## src/rtl/dispatch_stage.sv

```systemverilog
// Dispatch stage: single-entry hold register between decode and the RS scheduler,
// plus the register-to-producer LUT that builds each instruction's dependency mask.
// Optional DISPATCH_STATS_EN adds saturating accept/stall counters.
module dispatch_stage #(
  parameter int NUM_FUS    = 4,
  parameter int RS_ENTRIES = 4,
  parameter int NUM_REGS   = 32,
  parameter int PKT_W      = 64,
  localparam int E     = RS_ENTRIES * NUM_FUS,
  localparam int IDX_W = $clog2(E),
  localparam int REG_W = $clog2(NUM_REGS)
) (
  input  logic             clk,
  input  logic             rst,
  input  logic             flush,
  input  logic             dec_valid,
  output logic             dec_ready,
  input  logic [PKT_W-1:0] dec_pkt,
  input  logic [REG_W-1:0] dec_rd,
  input  logic [REG_W-1:0] dec_rs1,
  input  logic [REG_W-1:0] dec_rs2,
  input  logic             dec_use_rs1,
  input  logic             dec_use_rs2,
  input  logic             dec_wr_rd,
  output logic             disp_valid,
  output logic [PKT_W-1:0] disp_pkt,
  output logic [E-1:0]     dependency_mask,
  input  logic             rs_full,
  input  logic [IDX_W-1:0] rs_entry_idx,
  input  logic             free_valid,
  input  logic [IDX_W-1:0] free_idx
`ifdef DISPATCH_STATS_EN
  ,
  output logic [31:0]      stat_disp_cnt,
  output logic [31:0]      stat_stall_cnt
`endif
);

  logic             valid_q, valid_d;
  logic [PKT_W-1:0] pkt_q, pkt_d;
  logic [REG_W-1:0] rd_q, rd_d;
  logic             wr_q, wr_d;
  logic [E-1:0]     mask_q, mask_d;

  logic             busy_q [NUM_REGS];
  logic             busy_d [NUM_REGS];
  logic [IDX_W-1:0] prod_q [NUM_REGS];
  logic [IDX_W-1:0] prod_d [NUM_REGS];

  logic             accept, xfer, held, acc_wr;
  logic             byp1, byp2;
  logic [E-1:0]     new_mask;

  // Producer resolution for one source: accept bypass first, then the
  // same-cycle writeback suppresses the bit.
  function automatic logic [E-1:0] dep_of(
    input logic             use_s,
    input logic [REG_W-1:0] s,
    input logic             byp,
    input logic [IDX_W-1:0] byp_idx,
    input logic             lut_busy,
    input logic [IDX_W-1:0] lut_prod,
    input logic             fv,
    input logic [IDX_W-1:0] fidx
  );
    logic             b;
    logic [IDX_W-1:0] p;
    dep_of = '0;
    b = byp ? 1'b1 : lut_busy;
    p = byp ? byp_idx : lut_prod;
    if (use_s && (s != '0) && b && !(fv && (fidx == p)))
      dep_of[p] = 1'b1;
  endfunction

  always_comb begin
    accept    = valid_q && !rs_full;
    held      = valid_q && rs_full;
    dec_ready = !valid_q || accept;
    xfer      = dec_valid && dec_ready;
    acc_wr    = accept && wr_q && (rd_q != '0);
    byp1      = acc_wr && (rd_q == dec_rs1);
    byp2      = acc_wr && (rd_q == dec_rs2);
    new_mask  = dep_of(dec_use_rs1, dec_rs1, byp1, rs_entry_idx,
                       busy_q[dec_rs1], prod_q[dec_rs1], free_valid, free_idx)
              | dep_of(dec_use_rs2, dec_rs2, byp2, rs_entry_idx,
                       busy_q[dec_rs2], prod_q[dec_rs2], free_valid, free_idx);
  end

  always_comb begin
    for (int unsigned r = 0; r < NUM_REGS; r++) begin
      busy_d[r] = busy_q[r];
      prod_d[r] = prod_q[r];
      if (free_valid && busy_q[r] && (prod_q[r] == free_idx))
        busy_d[r] = 1'b0;
      if (acc_wr && (rd_q == REG_W'(r))) begin
        busy_d[r] = 1'b1;
        prod_d[r] = rs_entry_idx;
      end
      if (flush)
        busy_d[r] = 1'b0;
    end
  end

  always_comb begin
    valid_d = valid_q;
    pkt_d   = pkt_q;
    rd_d    = rd_q;
    wr_d    = wr_q;
    mask_d  = mask_q;
    if (flush) begin
      valid_d = 1'b0;
      mask_d  = '0;
    end else if (xfer) begin
      valid_d = 1'b1;
      pkt_d   = dec_pkt;
      rd_d    = dec_rd;
      wr_d    = dec_wr_rd;
      mask_d  = new_mask;
    end else if (accept) begin
      valid_d = 1'b0;
      mask_d  = '0;
    end else if (held && free_valid) begin
      mask_d[free_idx] = 1'b0;
    end
  end

  always_ff @(posedge clk) begin
    if (rst) begin
      valid_q <= 1'b0;
      pkt_q   <= '0;
      rd_q    <= '0;
      wr_q    <= 1'b0;
      mask_q  <= '0;
      for (int unsigned r = 0; r < NUM_REGS; r++) begin
        busy_q[r] <= 1'b0;
        prod_q[r] <= '0;
      end
    end else begin
      valid_q <= valid_d;
      pkt_q   <= pkt_d;
      rd_q    <= rd_d;
      wr_q    <= wr_d;
      mask_q  <= mask_d;
      for (int unsigned r = 0; r < NUM_REGS; r++) begin
        busy_q[r] <= busy_d[r];
        prod_q[r] <= prod_d[r];
      end
    end
  end

  assign disp_valid      = valid_q;
  assign disp_pkt        = pkt_q;
  assign dependency_mask = mask_q;

`ifdef DISPATCH_STATS_EN
  logic [31:0] disp_cnt_q, stall_cnt_q;

  always_ff @(posedge clk) begin
    if (rst) begin
      disp_cnt_q  <= '0;
      stall_cnt_q <= '0;
    end else begin
      if (accept && (disp_cnt_q != '1))
        disp_cnt_q <= disp_cnt_q + 32'd1;
      if (held && (stall_cnt_q != '1))
        stall_cnt_q <= stall_cnt_q + 32'd1;
    end
  end

  assign stat_disp_cnt  = disp_cnt_q;
  assign stat_stall_cnt = stall_cnt_q;
`endif

endmodule
```

## config.mk

```make
export PLATFORM = ihp-sg13g2
export DESIGN_NAME = dispatch_stage
export DESIGN_NICKNAME = d
export VERILOG_FILES = /design/src/rtl/dispatch_stage.sv
export SDC_FILE = /design/constraint.sdc
export NUM_CORES = 1
export LEC_CHECK = 0
export ABC_AREA = 1
export ABC_CLOCK_PERIOD_IN_PS = 3020
export BUFFER_PORTS_ARGS = -buffer_cell sg13g2_buf_4
export CORE_ASPECT_RATIO = 0.75
export CORE_MARGIN = 25
export CORE_UTILIZATION = 65
export CTS_BUF_LIST = sg13g2_buf_16
export DETAILED_ROUTE_END_ITERATION = 8
export PLACE_DENSITY = 0.88
export SLEW_MARGIN = 40
export SYNTH_ARGS = -nofsm -noshare
export SYNTH_HDL_FRONTEND = slang
export SYNTH_SLANG_ARGS = --single-unit
export TNS_END_PERCENT = 50
```

## constraint.sdc

```tcl
create_clock -name clk -period 3.02 [get_ports clk]
set_input_delay 0.151 -clock clk [delete_from_list [all_inputs] [get_ports clk]]
set_output_delay 0.151 -clock clk [all_outputs]
set_load 0.02 [all_outputs]
```

==> results.txt <==
status -> complete, no violations
Chip Width -> 296 um
# diodes -> 0
critical-path maximum fanout -> 8
Worst Setup Path Type -> reg2reg
Tap Count -> 0
DRT antenna net count -> 0
Synth Cell Area -> 29,500 um2
Worst VDD drop -> 7.42 mV
Cell Area, Placed -> 33,100 um2
Distinct cells, synth -> 35
Period minus WS final -> 2310 ps
LEAKAGE -> 0.838 uW
Top Ports -> 178
Synth Warn # -> 1
DRT iter0 DRCs -> 1,878
Cells after Synth -> 2,197
post_cts resized -> 0
Core Area -> 44,500 um2
syn avg cell area -> 13.4 um2
Top delay family on crit path -> simple AND/OR/NAND/NOR gates
Reg clk slew, reported paths -> 20 ps
# nets final -> 2,790
Global Route Usage Sum -> 0.149
final setup violation count -> 0
Worst-Skew Late Latency -> 260 ps
CTS sink cnt -> 243
WL per Instance -> 30.0 um
largest net degree at the start of global routing -> 9
Final Util -> 0.787
vias in the first global route -> 16,400
Placer Congestion -> 0.623
Vias -> 17,700
Setup TNS -> 0 ps
Filler Cell Count -> 1,861
ranking of synthesized cells by area -> dfrbpq_1, o21ai_1, a21oi_1
CTS tree -> done
Max-cap violations -> 0
share of the synthesized area in the top cell type -> 0.403
Die ar. -> 69,400 um2
vias per inst -> 6.56
fin. max-slew vios -> 0
max-fanout violation count -> 0
TritonCTS buffer count -> 40
CP peak stage delay -> 300 ps
Hold/Removal Path Class -> in2reg
Hold Vio Cnt, Final -> 0
FMAX -> 433 MHz
Worst Path Arrival -> 2450 ps
cell area after layout -> 35,000 um2
fin worst setup slack -> 709 ps
First-pass DRT Iterations -> 7
H-tree Lvls -> 3
skew final -> 9.45 ps
ys flop type -> dfrbpq_1
antenna violations before repair -> 0
RSZ-0062 raised after global routing -> false
pwr/cell area -> 239 nW/um2
most frequent CP cell -> nand2_2
Port Buffers -> 177
Worst Max-Slew Pin Slew -> 362 ps
# rows -> 48
WL final -> 81,000 um
DP Worst Slack -> 585 ps
Remaining DRCs -> 0
register bit total from synthesis -> 243
commonest non-fill, non-tap cell in the layout -> o21ai_1
CTS max path bufs -> 3
layout cell share with drive strength beyond 1 -> 0.113
WP data required -> 3160 ps
crit end category -> flip-flop
die height -> 235 um
CP max stage cell -> dfrbpq_1
final worst path period share -> 0.765
cts hold-fix bufs -> 0
area delta synth->final -> 18.6%
first-pass GRT wire length -> 122,000 um
Critical Path Source Type -> flip-flop
Final HPWL DP -> 64,600 um
crit-path cells -> nor2_2 -> nand2_2 -> nor2_2 -> nor3_2 -> nand2_2 -> inv_4 -> nand2b_1 -> nand2_2 -> nand2_1 -> nand2_1 -> nor2_2 -> a21oi_2 -> buf_1 -> buf_1 -> nand4_1 -> nand2_2 -> nand2_2 -> a21oi_2
Starting Density -> 0.663
sequential-to-total area share from yosys stat -> 0.403
Post-CTS Setup Inserts -> 0
WP buf/inv -> 3
grt ovf -> 0
Synth area leader -> dfrbpq_1
Rel. slew slack -> 0.856
root buf cell -> buf_16
most frequent cells in the layout -> o21ai_1, a21oi_1, nand2_1, dfrbpq_1, tiehi
-- final timing paths --
check	from	end	slack (ps)	cells after the start
hold reg to reg	disp_pkt[15]$_SDFFE_PP0P_	disp_pkt[15]$_SDFFE_PP0P_	290	2
setup / recovery	rd_q[0]$_SDFFE_PP0P_	dependency_mask[8]$_SDFFE_PP0P_	710	18
hold / removal	dec_pkt[30]	disp_pkt[30]$_SDFFE_PP0P_	100	3
setup reg to reg	rd_q[0]$_SDFFE_PP0P_	dependency_mask[8]$_SDFFE_PP0P_	710	18
-- worst reg2reg max path, stage by stage, from the launching register on --
cell and delay (ps):
dfrbpq_1 300, nor2_2 110, nand2_2 70, nor2_2 60, nor3_2 180, nand2_2 210
inv_4 80, nand2b_1 110, nand2_2 70, nand2_1 80, nand2_1 60, nor2_2 40
a21oi_2 110, buf_1 170, buf_1 190, nand4_1 170, nand2_2 70, nand2_2 50
a21oi_2 60
-- kinds of logic (layout without fill, tap and decap cells) --
kind of cell / count (synthesis) / in the layout / synth area share
flip-flops: 243 / 243 / 0.403
multiplexers: 1 / 1 / 0.000615
AND/OR/NAND/NOR: 678 / 678 / 0.192
buffers and inverters: 452 / 707 / 0.132
AO/OA/AOI/OAI: 750 / 750 / 0.236
XOR/XNOR: 72 / 72 / 0.0354
other: 1 / 243 / 0.000246
-- synth_stat cells (all sizes together) (2+ instances only) --
cell,number
a22oi,34
a21oi,353
a221oi,2
xor2,4
xnor2,68
nor3,11
buf,203
nand4,22
nand2,353
nand3,194
nor2,69
nor2b,14
nand2b,10
dfrbpq,243
o21ai,353
inv,249
a21o,8
nor4,2
-- layer usage --
| metal | up-vias | wire length (um) | global-route usage |
|---|---|---|---|
| Metal3 | 1358 | 34900 | 0.233 |
| Metal2 | 7965 | 36600 | 0.364 |
| Metal4 | 105 | 8230 | 0.0114 |
| Metal1 | 8236 | - | - |
| Metal5 | - | 1250 | 0.00474 |
-- report_power, final --
group,switching (uW),internal (uW)
clock network,1010,2020
logic,566,300
registers,30.5,4440
total,1610,6770
-- through the flow --
stage / total power, uW / hold slack [ps] / cells
2_1_floorplan: 5070 / 272 / 2439
3_3_place_gp: 5300 / 277 / 2652
3_5_place_dp: 5330 / 280 / 2652
4_1_cts: 8340 / 48.7 / 2694
5_1_grt: 8560 / 45.6 / 2694
6_report: 8380 / 97.5 / 2694
-- state kept, by name, summed over array words and instances, names as in the netlist --
register / cells
prod_q: 124
disp_pkt: 64
busy_q: 32
dependency_mask: 16
rd_q: 5
disp_valid: 1
wr_q: 1
-- cell type report --
type / count / area, um2 / share of cell area
multi-input cells: 1501 / 13700 / 0.391
flip-flops and latches: 243 / 11900 / 0.340
repair buffers: 416 / 4310 / 0.123
clock buffers: 42 / 1910 / 0.0544
tie cells: 243 / 1760 / 0.0504
inverters: 249 / 1420 / 0.0407
Power figures use the tool's default switching activity.
